[src/rtl/core_bus_arbiter_if.sv]
// Handshake and shared-bus signal bundle for core_bus_arbiter.
// master: arbiter view; slave: requesters and memory side.
interface core_bus_arbiter_if #(
  parameter int ADDR_WIDTH = 32,
  parameter int DATA_WIDTH = 32
);
  localparam int SW = DATA_WIDTH / 8;

  logic                  if_req_i;
  logic [ADDR_WIDTH-1:0] if_addr_i;
  logic [DATA_WIDTH-1:0] if_rdata_o;
  logic                  if_ack_o;
  logic                  if_err_o;

  logic                  d_req_i;
  logic                  d_we_i;
  logic [SW-1:0]         d_wstrb_i;
  logic [ADDR_WIDTH-1:0] d_addr_i;
  logic [DATA_WIDTH-1:0] d_wdata_i;
  logic [DATA_WIDTH-1:0] d_rdata_o;
  logic                  d_ack_o;
  logic                  d_err_o;

  logic                  m_cyc_o;
  logic                  m_stb_o;
  logic                  m_we_o;
  logic [SW-1:0]         m_wstrb_o;
  logic [ADDR_WIDTH-1:0] m_addr_o;
  logic [DATA_WIDTH-1:0] m_data_o;
  logic [DATA_WIDTH-1:0] m_data_i;
  logic                  m_ack_i;

  modport master (
    input  if_req_i, if_addr_i,
    output if_rdata_o, if_ack_o, if_err_o,
    input  d_req_i, d_we_i, d_wstrb_i,
    input  d_addr_i, d_wdata_i,
    output d_rdata_o, d_ack_o, d_err_o,
    output m_cyc_o, m_stb_o, m_we_o,
    output m_wstrb_o, m_addr_o, m_data_o,
    input  m_data_i, m_ack_i
  );

  modport slave (
    output if_req_i, if_addr_i,
    input  if_rdata_o, if_ack_o, if_err_o,
    output d_req_i, d_we_i, d_wstrb_i,
    output d_addr_i, d_wdata_i,
    input  d_rdata_o, d_ack_o, d_err_o,
    input  m_cyc_o, m_stb_o, m_we_o,
    input  m_wstrb_o, m_addr_o, m_data_o,
    output m_data_i, m_ack_i
  );
endinterface

[src/rtl/core_bus_arbiter.sv]
// Fetch/data arbiter onto one Wishbone-classic core bus port.
// Define ARB_ROUND_ROBIN_EN for alternating grant on contention.
module core_bus_arbiter #(
  parameter int ADDR_WIDTH     = 32,
  parameter int DATA_WIDTH     = 32,
  parameter int TIMEOUT_CYCLES = 1024
) (
  input logic clk,
  input logic rst_n,
  core_bus_arbiter_if.master bus
);
  localparam int SW = DATA_WIDTH / 8;
  localparam logic [15:0] TO_LAST =
    16'(TIMEOUT_CYCLES - 1);

  typedef enum logic [1:0] {
    IDLE, BUS, RESP
  } state_t;

  state_t r_state, w_state;
  logic   r_gnt_d, w_gnt_d;
  logic   r_cyc, w_cyc;
  logic   r_we, w_we;
  logic [SW-1:0]         r_wstrb, w_wstrb;
  logic [ADDR_WIDTH-1:0] r_addr, w_addr;
  logic [DATA_WIDTH-1:0] r_wdata, w_wdata;
  logic [15:0]           r_cnt, w_cnt;
  logic [DATA_WIDTH-1:0] r_if_rdata, w_if_rdata;
  logic [DATA_WIDTH-1:0] r_d_rdata, w_d_rdata;
  logic r_if_ack, w_if_ack;
  logic r_d_ack, w_d_ack;
  logic r_if_err, w_if_err;
  logic r_d_err, w_d_err;
  logic w_any_req;
  logic w_pick_d;

  assign w_any_req = bus.if_req_i | bus.d_req_i;

`ifdef ARB_ROUND_ROBIN_EN
  logic r_last_d, w_last_d;

  // On contention, grant whoever did not win last
  always_comb begin
    w_pick_d = bus.d_req_i;
    if (bus.d_req_i && bus.if_req_i)
      w_pick_d = ~r_last_d;
  end

  assign w_last_d =
    (r_state == IDLE && w_any_req) ? w_pick_d : r_last_d;

  // Last-grant memory, starts as "data"
  always_ff @(posedge clk or negedge rst_n) begin
    if (!rst_n) r_last_d <= 1'b1;
    else        r_last_d <= w_last_d;
  end
`else
  assign w_pick_d = bus.d_req_i;
`endif

  // Next-state and next-register values
  always_comb begin
    w_state    = r_state;
    w_gnt_d    = r_gnt_d;
    w_cyc      = r_cyc;
    w_we       = r_we;
    w_wstrb    = r_wstrb;
    w_addr     = r_addr;
    w_wdata    = r_wdata;
    w_cnt      = r_cnt;
    w_if_rdata = r_if_rdata;
    w_d_rdata  = r_d_rdata;
    w_if_err   = r_if_err;
    w_d_err    = r_d_err;
    w_if_ack   = 1'b0;
    w_d_ack    = 1'b0;
    unique case (r_state)
      IDLE: begin
        if (w_any_req) begin
          w_state = BUS;
          w_cyc   = 1'b1;
          w_cnt   = '0;
          w_gnt_d = w_pick_d;
          if (w_pick_d) begin
            w_we    = bus.d_we_i;
            w_wstrb = bus.d_wstrb_i;
            w_addr  = bus.d_addr_i;
            w_wdata = bus.d_wdata_i;
          end else begin
            w_we    = 1'b0;
            w_wstrb = '1;
            w_addr  = bus.if_addr_i;
            w_wdata = '0;
          end
        end
      end
      BUS: begin
        if (bus.m_ack_i) begin
          w_state = RESP;
          w_cyc   = 1'b0;
          if (r_gnt_d) begin
            w_d_rdata = bus.m_data_i;
            w_d_err   = 1'b0;
            w_d_ack   = 1'b1;
          end else begin
            w_if_rdata = bus.m_data_i;
            w_if_err   = 1'b0;
            w_if_ack   = 1'b1;
          end
        end else if (r_cnt == TO_LAST) begin
          w_state = RESP;
          w_cyc   = 1'b0;
          if (r_gnt_d) begin
            w_d_rdata = '0;
            w_d_err   = 1'b1;
            w_d_ack   = 1'b1;
          end else begin
            w_if_rdata = '0;
            w_if_err   = 1'b1;
            w_if_ack   = 1'b1;
          end
        end else begin
          w_cnt = r_cnt + 16'd1;
        end
      end
      RESP: begin
        w_state = IDLE;
      end
      default: begin
        w_state = IDLE;
      end
    endcase
  end

  // State and datapath registers
  always_ff @(posedge clk or negedge rst_n) begin
    if (!rst_n) begin
      r_state    <= IDLE;
      r_gnt_d    <= 1'b0;
      r_cyc      <= 1'b0;
      r_we       <= 1'b0;
      r_wstrb    <= '0;
      r_addr     <= '0;
      r_wdata    <= '0;
      r_cnt      <= '0;
      r_if_rdata <= '0;
      r_d_rdata  <= '0;
      r_if_ack   <= 1'b0;
      r_d_ack    <= 1'b0;
      r_if_err   <= 1'b0;
      r_d_err    <= 1'b0;
    end else begin
      r_state    <= w_state;
      r_gnt_d    <= w_gnt_d;
      r_cyc      <= w_cyc;
      r_we       <= w_we;
      r_wstrb    <= w_wstrb;
      r_addr     <= w_addr;
      r_wdata    <= w_wdata;
      r_cnt      <= w_cnt;
      r_if_rdata <= w_if_rdata;
      r_d_rdata  <= w_d_rdata;
      r_if_ack   <= w_if_ack;
      r_d_ack    <= w_d_ack;
      r_if_err   <= w_if_err;
      r_d_err    <= w_d_err;
    end
  end

  assign bus.m_cyc_o    = r_cyc;
  assign bus.m_stb_o    = r_cyc;
  assign bus.m_we_o     = r_we;
  assign bus.m_wstrb_o  = r_wstrb;
  assign bus.m_addr_o   = r_addr;
  assign bus.m_data_o   = r_wdata;
  assign bus.if_rdata_o = r_if_rdata;
  assign bus.if_ack_o   = r_if_ack;
  assign bus.if_err_o   = r_if_err;
  assign bus.d_rdata_o  = r_d_rdata;
  assign bus.d_ack_o    = r_d_ack;
  assign bus.d_err_o    = r_d_err;
endmodule

[src/flat_wrapper.sv]
// flat-port wrapper written by rule: the top's interface ports become plain ports
module core_bus_arbiter_flat 
#(
  parameter int ADDR_WIDTH     = 32,
  parameter int DATA_WIDTH     = 32,
  parameter int TIMEOUT_CYCLES = 1024
)
  (clk, rst_n, bus_if_req_i, bus_if_addr_i, bus_if_rdata_o, bus_if_ack_o, bus_if_err_o, bus_d_req_i, bus_d_we_i, bus_d_wstrb_i, bus_d_addr_i, bus_d_wdata_i, bus_d_rdata_o, bus_d_ack_o, bus_d_err_o, bus_m_cyc_o, bus_m_stb_o, bus_m_we_o, bus_m_wstrb_o, bus_m_addr_o, bus_m_data_o, bus_m_data_i, bus_m_ack_i);
  core_bus_arbiter_if #(.ADDR_WIDTH(ADDR_WIDTH), .DATA_WIDTH(DATA_WIDTH)) bus_i ();
  input logic clk;
  input logic rst_n;
  input wire logic [$bits(bus_i.if_req_i)-1:0] bus_if_req_i;
  input wire logic [$bits(bus_i.if_addr_i)-1:0] bus_if_addr_i;
  output wire logic [$bits(bus_i.if_rdata_o)-1:0] bus_if_rdata_o;
  output wire logic [$bits(bus_i.if_ack_o)-1:0] bus_if_ack_o;
  output wire logic [$bits(bus_i.if_err_o)-1:0] bus_if_err_o;
  input wire logic [$bits(bus_i.d_req_i)-1:0] bus_d_req_i;
  input wire logic [$bits(bus_i.d_we_i)-1:0] bus_d_we_i;
  input wire logic [$bits(bus_i.d_wstrb_i)-1:0] bus_d_wstrb_i;
  input wire logic [$bits(bus_i.d_addr_i)-1:0] bus_d_addr_i;
  input wire logic [$bits(bus_i.d_wdata_i)-1:0] bus_d_wdata_i;
  output wire logic [$bits(bus_i.d_rdata_o)-1:0] bus_d_rdata_o;
  output wire logic [$bits(bus_i.d_ack_o)-1:0] bus_d_ack_o;
  output wire logic [$bits(bus_i.d_err_o)-1:0] bus_d_err_o;
  output wire logic [$bits(bus_i.m_cyc_o)-1:0] bus_m_cyc_o;
  output wire logic [$bits(bus_i.m_stb_o)-1:0] bus_m_stb_o;
  output wire logic [$bits(bus_i.m_we_o)-1:0] bus_m_we_o;
  output wire logic [$bits(bus_i.m_wstrb_o)-1:0] bus_m_wstrb_o;
  output wire logic [$bits(bus_i.m_addr_o)-1:0] bus_m_addr_o;
  output wire logic [$bits(bus_i.m_data_o)-1:0] bus_m_data_o;
  input wire logic [$bits(bus_i.m_data_i)-1:0] bus_m_data_i;
  input wire logic [$bits(bus_i.m_ack_i)-1:0] bus_m_ack_i;
  assign bus_i.if_req_i = bus_if_req_i;
  assign bus_i.if_addr_i = bus_if_addr_i;
  assign bus_if_rdata_o = bus_i.if_rdata_o;
  assign bus_if_ack_o = bus_i.if_ack_o;
  assign bus_if_err_o = bus_i.if_err_o;
  assign bus_i.d_req_i = bus_d_req_i;
  assign bus_i.d_we_i = bus_d_we_i;
  assign bus_i.d_wstrb_i = bus_d_wstrb_i;
  assign bus_i.d_addr_i = bus_d_addr_i;
  assign bus_i.d_wdata_i = bus_d_wdata_i;
  assign bus_d_rdata_o = bus_i.d_rdata_o;
  assign bus_d_ack_o = bus_i.d_ack_o;
  assign bus_d_err_o = bus_i.d_err_o;
  assign bus_m_cyc_o = bus_i.m_cyc_o;
  assign bus_m_stb_o = bus_i.m_stb_o;
  assign bus_m_we_o = bus_i.m_we_o;
  assign bus_m_wstrb_o = bus_i.m_wstrb_o;
  assign bus_m_addr_o = bus_i.m_addr_o;
  assign bus_m_data_o = bus_i.m_data_o;
  assign bus_i.m_data_i = bus_m_data_i;
  assign bus_i.m_ack_i = bus_m_ack_i;
  core_bus_arbiter #(.ADDR_WIDTH(ADDR_WIDTH), .DATA_WIDTH(DATA_WIDTH), .TIMEOUT_CYCLES(TIMEOUT_CYCLES)) u_core (.clk(clk), .rst_n(rst_n), .bus(bus_i));
endmodule
[config.mk]
export PLATFORM = asap7
export DESIGN_NAME = core_bus_arbiter_flat
export DESIGN_NICKNAME = d
export VERILOG_FILES = /design/src/rtl/core_bus_arbiter_if.sv /design/src/rtl/core_bus_arbiter.sv /design/src/flat_wrapper.sv
export SDC_FILE = /design/constraint.sdc
export NUM_CORES = 1
export LEC_CHECK = 0
export ABC_AREA = 0
export BUFFER_PORTS_ARGS = -buffer_cell BUFx2_ASAP7_75t_R
export CORE_ASPECT_RATIO = 0.8
export CORE_MARGIN = 1
export CORE_UTILIZATION = 55
export CORNER = TC
export DETAILED_ROUTE_END_ITERATION = 12
export HOLD_SLACK_MARGIN = 10.0
export PLACE_DENSITY = 0.9
export SETUP_SLACK_MARGIN = 30.0
export SYNTH_ARGS = -nofsm -noshare
export SYNTH_HDL_FRONTEND = slang
export SYNTH_SLANG_ARGS = --single-unit
[constraint.sdc]
# times in ps, capacitances in fF
create_clock -name clk -period 592 [get_ports clk]
set_input_delay 118.4 -clock clk [delete_from_list [all_inputs] [get_ports clk]]
set_output_delay 118.4 -clock clk [all_outputs]
set_load 10 [all_outputs]
==> metrics.csv, run 1 <==
stage,metric,value,unit
outcome,status,"complete, no violations",
power,Pleak,89.0,nW
setup_path,crit path capture type,flip-flop,
drt,TritonRoute pass-1 iters,5,
layout,share of layout cells above drive strength 1,32.3,%
placed_design,DP Area,134,sq um
cts,"Reg clk slew, reported paths",16,ps
timing,fmax,2590,MHz
drt,Post-Route WL,2.46,mm
power,reported net switching power,0.980,mW
grt,largest net degree at the start of global routing,101,
power,Gate power share,56.1,%
die,die height,14.5,microns
power,clock network power share,14.5,%
grt,remaining global-route overflow,0,
hold_path,worst hold endpoint,u_core.bus.m_wstrb_o[0],
drt,via count,8590,
yosys,dominant cell type by area after synthesis,DFFASRHQNx1,
drt,Remaining DRCs,0,
setup_path,WS Path Type,flip-flop to flip-flop,
power,switch share,51.4,%
die,die area,257,sq um
power,Pwr per Cell Area,13600,nW/um^2
cts,TritonCTS clock tree,built,
setup_path,R2R Path End,u_core.r_cnt[5],
cts,Clk Tree Root Cell,BUFx4,
hold_path,HP Class,input port to flip-flop,
setup_path,Crit path arrival time,461,ps
grt,first-pass GRT wire length,3.86,mm
yosys,top-area cell type share of the netlist area,55.1,%
yosys,"Avg Cell Area, Syn",0.145,sq um
cts,Clock Latency Late Sink,86,ps
die,Die X,17.7,microns
yosys,Ys Warns,1,
power,Flop pwr share,29.4,%
yosys,Post-synth top flop,DFFASRHQNx1,
yosys,Synth Cell Area,108,sq um
die,Core Rows,46,
yosys,Yosys cell types,28,
timing,clk_skew,7.38,ps
drt,Detailed Route Iter0 Violations,284,
timing,max-slew violations,0,
yosys,Synth async-reset ratio,100,%
layout,antenna cells,0,
timing,fin crit share,65.1,%
drt,Vias/cell,6.86,
yosys,largest cells by area after synthesis,"DFFASRHQNx1, INVx1, AND4x1",
setup_path,R2R cell count,5,
die,Core Area,194,sq um
timing,final setup TNS,0,ps
setup_path,Critical Path RT,667,ps
hold_path,worst hold start,bus_d_wstrb_i[0],
power,Int Power,0.927,mW
cts,postcts setup bufs,0,
cts,Longest Clk Path Bufs,2,
yosys,most frequent cell after synthesis,INVx1,
layout,final instance area,140,sq um
die,Initial Utilization,55.7,%
grt,Total GRT Usage,11.6,%
yosys,synthesized flop and latch total,157,
timing,Setup-failing EPs final,0,
timing,RSZ-0062 raised after global routing,no,
timing,fin crit period,385,ps
placed_design,RePlAce Congestion,0.575,
timing,Final Hold Viols,0,
grt,vias in the first global route,7957,
timing,max_slew headroom,14.0,%
yosys,Synth Instances,747,
die,I/O Pins,277,
cts,Post-CTS Resized,0,
power,maximum vdd drop,5.76,mV
yosys,synth cell count leaders,"INVx1, DFFASRHQNx1, AO21x1",
placed_design,hpwl dp,1.80,mm
timing,Least-Margin Pin Slew,275,ps
drt,wire length per cell,1.96,microns
cts,cts bufs inserted,17,
placed_design,PortBufs,276,
setup_path,crit path launch type,flip-flop,
layout,Layout area overhead,29.7,%
setup_path,worst r2r src,u_core.r_state[1],
setup_path,Reg2Reg Setup Slack,207,ps
cts,H-tree Lvls,4,
drt,ANT nets after route,0,
yosys,"Seq/Total Area, Yosys",55.1,%
cts,Num Clock Sinks,157,
cts,cts hold-fix bufs,0,
hold_path,Hold Path Depth,3,
job,maxcap violations,0,
layout,nets@finish,1285,
setup_path,CP Max Fanout,35,
[flip-flops by register name (all words and copies together), names as in the netlist]
register,count
u_core.bus.m_data_o,32
u_core.bus.m_addr_o,32
u_core.r_gnt_d,1
u_core.r_state,2
u_core.bus.d_ack_o,1
u_core.bus.if_ack_o,1
u_core.bus.m_cyc_o,1
u_core.bus.m_we_o,1
u_core.bus.m_wstrb_o,4
u_core.bus.if_rdata_o,32
u_core.r_cnt,16
u_core.bus.d_err_o,1
u_core.bus.d_rdata_o,32
u_core.bus.if_err_o,1
[routing by layer]
layer  vias up  global-route usage (%)  wire length [microns]
M1        3147                       -                      -
M2        4425                    25.1                    716
M3         811                    22.9                   1200
M4         207                    4.14                    351
M5           0                    5.20                    183
M6           0                       0                      0
M7           -                       0                      0
[worst max-delay path by stage]
stage / to / from / depth (start not counted) / slack, ps
3_3_place_gp: u_core.r_cnt[5] / u_core.r_state[1] / 5 / 216
3_5_place_dp: u_core.bus.d_rdata_o[0] / bus_m_ack_i / 4 / 211
6_report: u_core.r_cnt[5] / u_core.r_state[1] / 5 / 207
2_1_floorplan: u_core.r_cnt[15] / u_core.r_cnt[5] / 5 / 280
4_1_cts: u_core.r_cnt[5] / u_core.r_state[1] / 5 / 209
5_1_grt: u_core.r_cnt[5] / u_core.r_state[1] / 5 / 195
[metrics by stage]
stage | util (%) | cells | setup slack [ps] | power, mW | hold WS (ps)
final | 72.2 | 1252 | 207 | 1.91 | 53.8
after global placement | 69.2 | 1220 | 216 | 1.63 | 56.8
after floorplan | - | 903 | 280 | 1.44 | 55.2
after global routing | 72.2 | 1252 | 195 | 1.96 | 49.0
after detailed placement | 69.2 | 1220 | 211 | 1.64 | 57.6
after CTS | 72.2 | 1252 | 209 | 1.91 | 51.7
[layout make-up]
cell class	instances	area, sq um
repair buffers	284	21.0
multi-input cells	343	35.8
fillers	954	53.8
flip-flops and latches	157	59.5
clock inverters	12	2.08
well taps	92	2.68
inverters	187	8.18
clock buffers	20	3.79
tie cells	157	6.87
[placed cells by master, fill, tap and decap left out, types with 4 or more instances in the layout]
| cell type | netlist | final |
|---|---|---|
| OA21x2 | 15 | 15 |
| OR3x1 | 5 | 5 |
| DFFASRHQNx1 | 157 | 157 |
| TIEHIx1 | 1 | 157 |
| BUFx3 | 6 | 5 |
| INVx1 | 187 | 187 |
| NAND2x1 | 34 | 34 |
| AND4x1 | 67 | 67 |
| AOI21x1 | 38 | 38 |
| AO21x1 | 70 | 70 |
| AO32x1 | 41 | 41 |
| OA211x2 | 32 | 32 |
| BUFx2 | 53 | 276 |
| AOI22x1 | 4 | 4 |
| OAI21x1 | 10 | 10 |
| AND3x1 | 5 | 5 |
| BUFx10 | 0 | 16 |
[cell families (layout without fill, tap and decap cells)]
| family | Yosys count | after routing | synth area share (%) |
|---|---|---|---|
| compound gates | 215 | 215 | 21.6 |
| buf+inv | 246 | 503 | 11.6 |
| flops | 157 | 157 | 55.1 |
| other cells | 1 | 157 | 0.0405 |
| simple gates | 128 | 128 | 11.6 |
[power by group through the flow]
stage	clock network (mW)	logic, mW	registers, mW
5_1_grt	0.290	1.10	0.567
4_1_cts	0.278	1.07	0.561
3_5_place_dp	0	1.07	0.568
6_report	0.277	1.07	0.560
2_1_floorplan	0	0.879	0.557
3_3_place_gp	0	1.06	0.564
[critical path: stages (launching register included)]
cell and delay [ps]:
DFFASRHQNx1 95, AND2x2 71, OAI21x1 77, BUFx3 59, AO32x1 45, OA21x2 25
Power figures use the tool's default switching activity.
==> run 2, diff against run 1 <==
- CORE_UTILIZATION: 55 -> 47
- PLACE_DENSITY: 0.9 -> 0.82
- clock period: 592 -> 330 ps (I/O delays scaled with it)
==> run 2 against run 1 <==
Net effect: routed wire length is 9.7% higher; largest power group unchanged; final cell count is 6.6% higher; hold slack worse by 39 ps; first-iteration DRC count is 25% lower.
==> metrics.csv, run 2 (synthesis gave the netlist of run 1 again) <==
stage,metric,value,unit,change
outcome,status,"complete, no violations",,
cts,Clk Tree Root Cell,BUFx4,,
die,Die X,18.9,microns,+7.3%
drt,Detailed Route Iter0 Violations,214,,-25%
setup_path,Critical-path top delay cell,OR5x1,,
power,Pwr per Cell Area,23800,nW/um^2,+75%
setup_path,Critical Path RT,406,ps,-261 ps
drt,via count,9183,,+6.9%
setup_path,CP most frequent cell,BUFx6f,,
layout,nets@finish,1362,,+6.0%
setup_path,crit path capture type,flip-flop,,
timing,Least-Margin Pin Slew,163,ps,-113 ps
grt,largest net degree at the start of global routing,73,,-28%
timing,fmax,3370,MHz,+30%
drt,Vias/cell,6.88,,+0.26%
grt,vias in the first global route,8345,,+4.9%
die,I/O Pins,277,,unchanged
cts,cts bufs inserted,17,,unchanged
layout,# fillers,1098,,+15%
timing,Final Hold Viols,0,,unchanged
cts,Longest Clk Path Bufs,2,,unchanged
timing,RSZ-0062 raised after global routing,yes,,
layout,FF/Latch Area,59.5,sq um,unchanged
placed_design,hpwl dp,1.93,mm,+7.2%
die,Core Rows,49,,+6.5%
timing,max-slew violations,0,,unchanged
timing,max_slew headroom,49.2,%,+35 points
layout,share of layout cells above drive strength 1,36.5,%,+4.2 points
die,Initial Utilization,48.3,%,-7.4 points
layout,Layout area overhead,36.7,%,
cts,"Reg clk slew, reported paths",19,ps,+2 ps
drt,Post-Route WL,2.69,mm,+9.7%
hold_path,HP Class,input port to flip-flop,,
setup_path,Buf/Inv on CP,2,,+1
die,Core Area,224,sq um,+15%
drt,wire length per cell,2.02,microns,+2.9%
timing,fin crit period,296,ps,-89.0 ps
drt,M3 wire len,1.33,mm,+10%
placed_design,RePlAce Congestion,0.587,,+2.0%
setup_path,crit path launch type,flip-flop,,
setup_path,CP cell instances,OR5x1 -> BUFx6f -> NOR3x2 -> AOI21x1 -> OR3x2 -> BUFx6f -> AO21x1,,
grt,Total GRT Usage,11.0,%,-0.61 points
cts,Clock Latency Late Sink,83,ps,-2 ps
layout,multi-input logic area,36.1,sq um,+0.65%
cts,TritonCTS clock tree,built,,
layout,final cell utilization of the core,66.0,%,-6.2 points
placed_design,PortBufs,276,,unchanged
layout,most frequent cells in the layout,"BUFx2, INVx1, DFFASRHQNx1, TIEHIx1, AO21x1",,
setup_path,delay of the slowest critical-path stage,63,ps,-32 ps
drt,ANT nets after route,0,,unchanged
cts,Num Clock Sinks,157,,unchanged
job,maxcap violations,0,,unchanged
timing,clk_skew,4.81,ps,-2.57 ps
grt,first-pass GRT wire length,4.23,mm,+9.4%
grt,remaining global-route overflow,0,,unchanged
die,die area,295,sq um,+15%
drt,TritonRoute pass-1 iters,4,,-1
setup_path,Worst path top cell family by delay,simple AND/OR/NAND/NOR gates,,
power,maximum vdd drop,7.18,mV,+25%
timing,Setup-failing EPs final,0,,unchanged
setup_path,Crit path arrival time,372,ps,-88 ps
layout,"commonest non-fill, non-tap cell in the layout",BUFx2,,
timing,Min Hold Slack,14.8,ps,-39.0 ps
drt,M4 wire length,352,microns,+0.28%
drt,WL M2,830,microns,+16%
setup_path,CP Max Fanout,13,,-63%
drt,Remaining DRCs,0,,unchanged
setup_path,WS Path Type,flip-flop to flip-flop,,
cts,Post-CTS Resized,0,,unchanged
power,Pleak,100,nW,+12%
layout,antenna cells,0,,unchanged
cts,H-tree Lvls,4,,unchanged
die,die height,15.6,microns,+7.1%
timing,fin crit share,89.8,%,+25 points
timing,final setup TNS,0,ps,unchanged
## run 2: final timing paths
kind | startpoint | to | slack [ps] | cells past startpoint
setup / recovery | u_core.r_cnt[5] | u_core.bus.if_rdata_o[19] | 34 | 7
hold / removal | bus_m_data_i[12] | u_core.bus.if_rdata_o[12] | 15 | 3
min in group asynchronous | rst_n | u_core.bus.m_addr_o[13] | 16 | 2
max in group asynchronous | rst_n | u_core.bus.if_rdata_o[23] | 212 | 3
hold reg to reg | u_core.bus.m_addr_o[11] | u_core.bus.m_addr_o[11] | 57 | 1
setup reg to reg | u_core.r_cnt[5] | u_core.bus.if_rdata_o[19] | 34 | 7
## run 2: report_power, final
part           switching [mW]  internal, mW  total [mW]
clock                   0.252         0.255       0.507
combinational            1.43         0.581        2.01
sequential              0.115         0.880       0.995
total                    1.80          1.72        3.52
## run 2: cell type report
class / count / area share (%)
repair buffers: 360 / 19.0
multi-input cells: 344 / 24.4
clock buffers: 19 / 2.47
clock inverters: 13 / 1.57
well taps: 98 / 1.94
inverters: 187 / 5.54
flip-flops and latches: 157 / 40.3
tie cells: 157 / 4.65
## run 2: through the flow
stage / instances / cell area [sq um] / setup slack, ps / power (mW)
after floorplan: 903 / 115 / 25.1 / 2.58
after global placement: 1248 / 137 / 19.0 / 2.97
after detailed placement: 1248 / 137 / 15.1 / 2.99
final: 1335 / 148 / 33.5 / 3.52
after CTS: 1326 / 147 / 22.0 / 3.51
after global routing: 1335 / 148 / 25.1 / 3.61
## run 2: timing repair
item,4_1_cts,5_1_grt
pin swaps,5,7
setup buffers,7,8
cloned,1,0
setup endpoints to repair,65,57
hold buffers,38,1
hold endpoints to repair,63,2
## run 2: worst register-to-register path, stage delays in order, from the launching register on
cell	delay [ps]
DFFASRHQNx1	61
OR5x1	63
BUFx6f	26
NOR3x2	20
AOI21x1	18
OR3x2	47
BUFx6f	28
AO21x1	27
## run 2: layer usage
metal  part of all wire [%]  track usage [%]
M7                        0                0
M6                        0                0
M5                      6.8             4.61
M4                       13             2.98
M3                       49             22.4
M2                       31             24.2
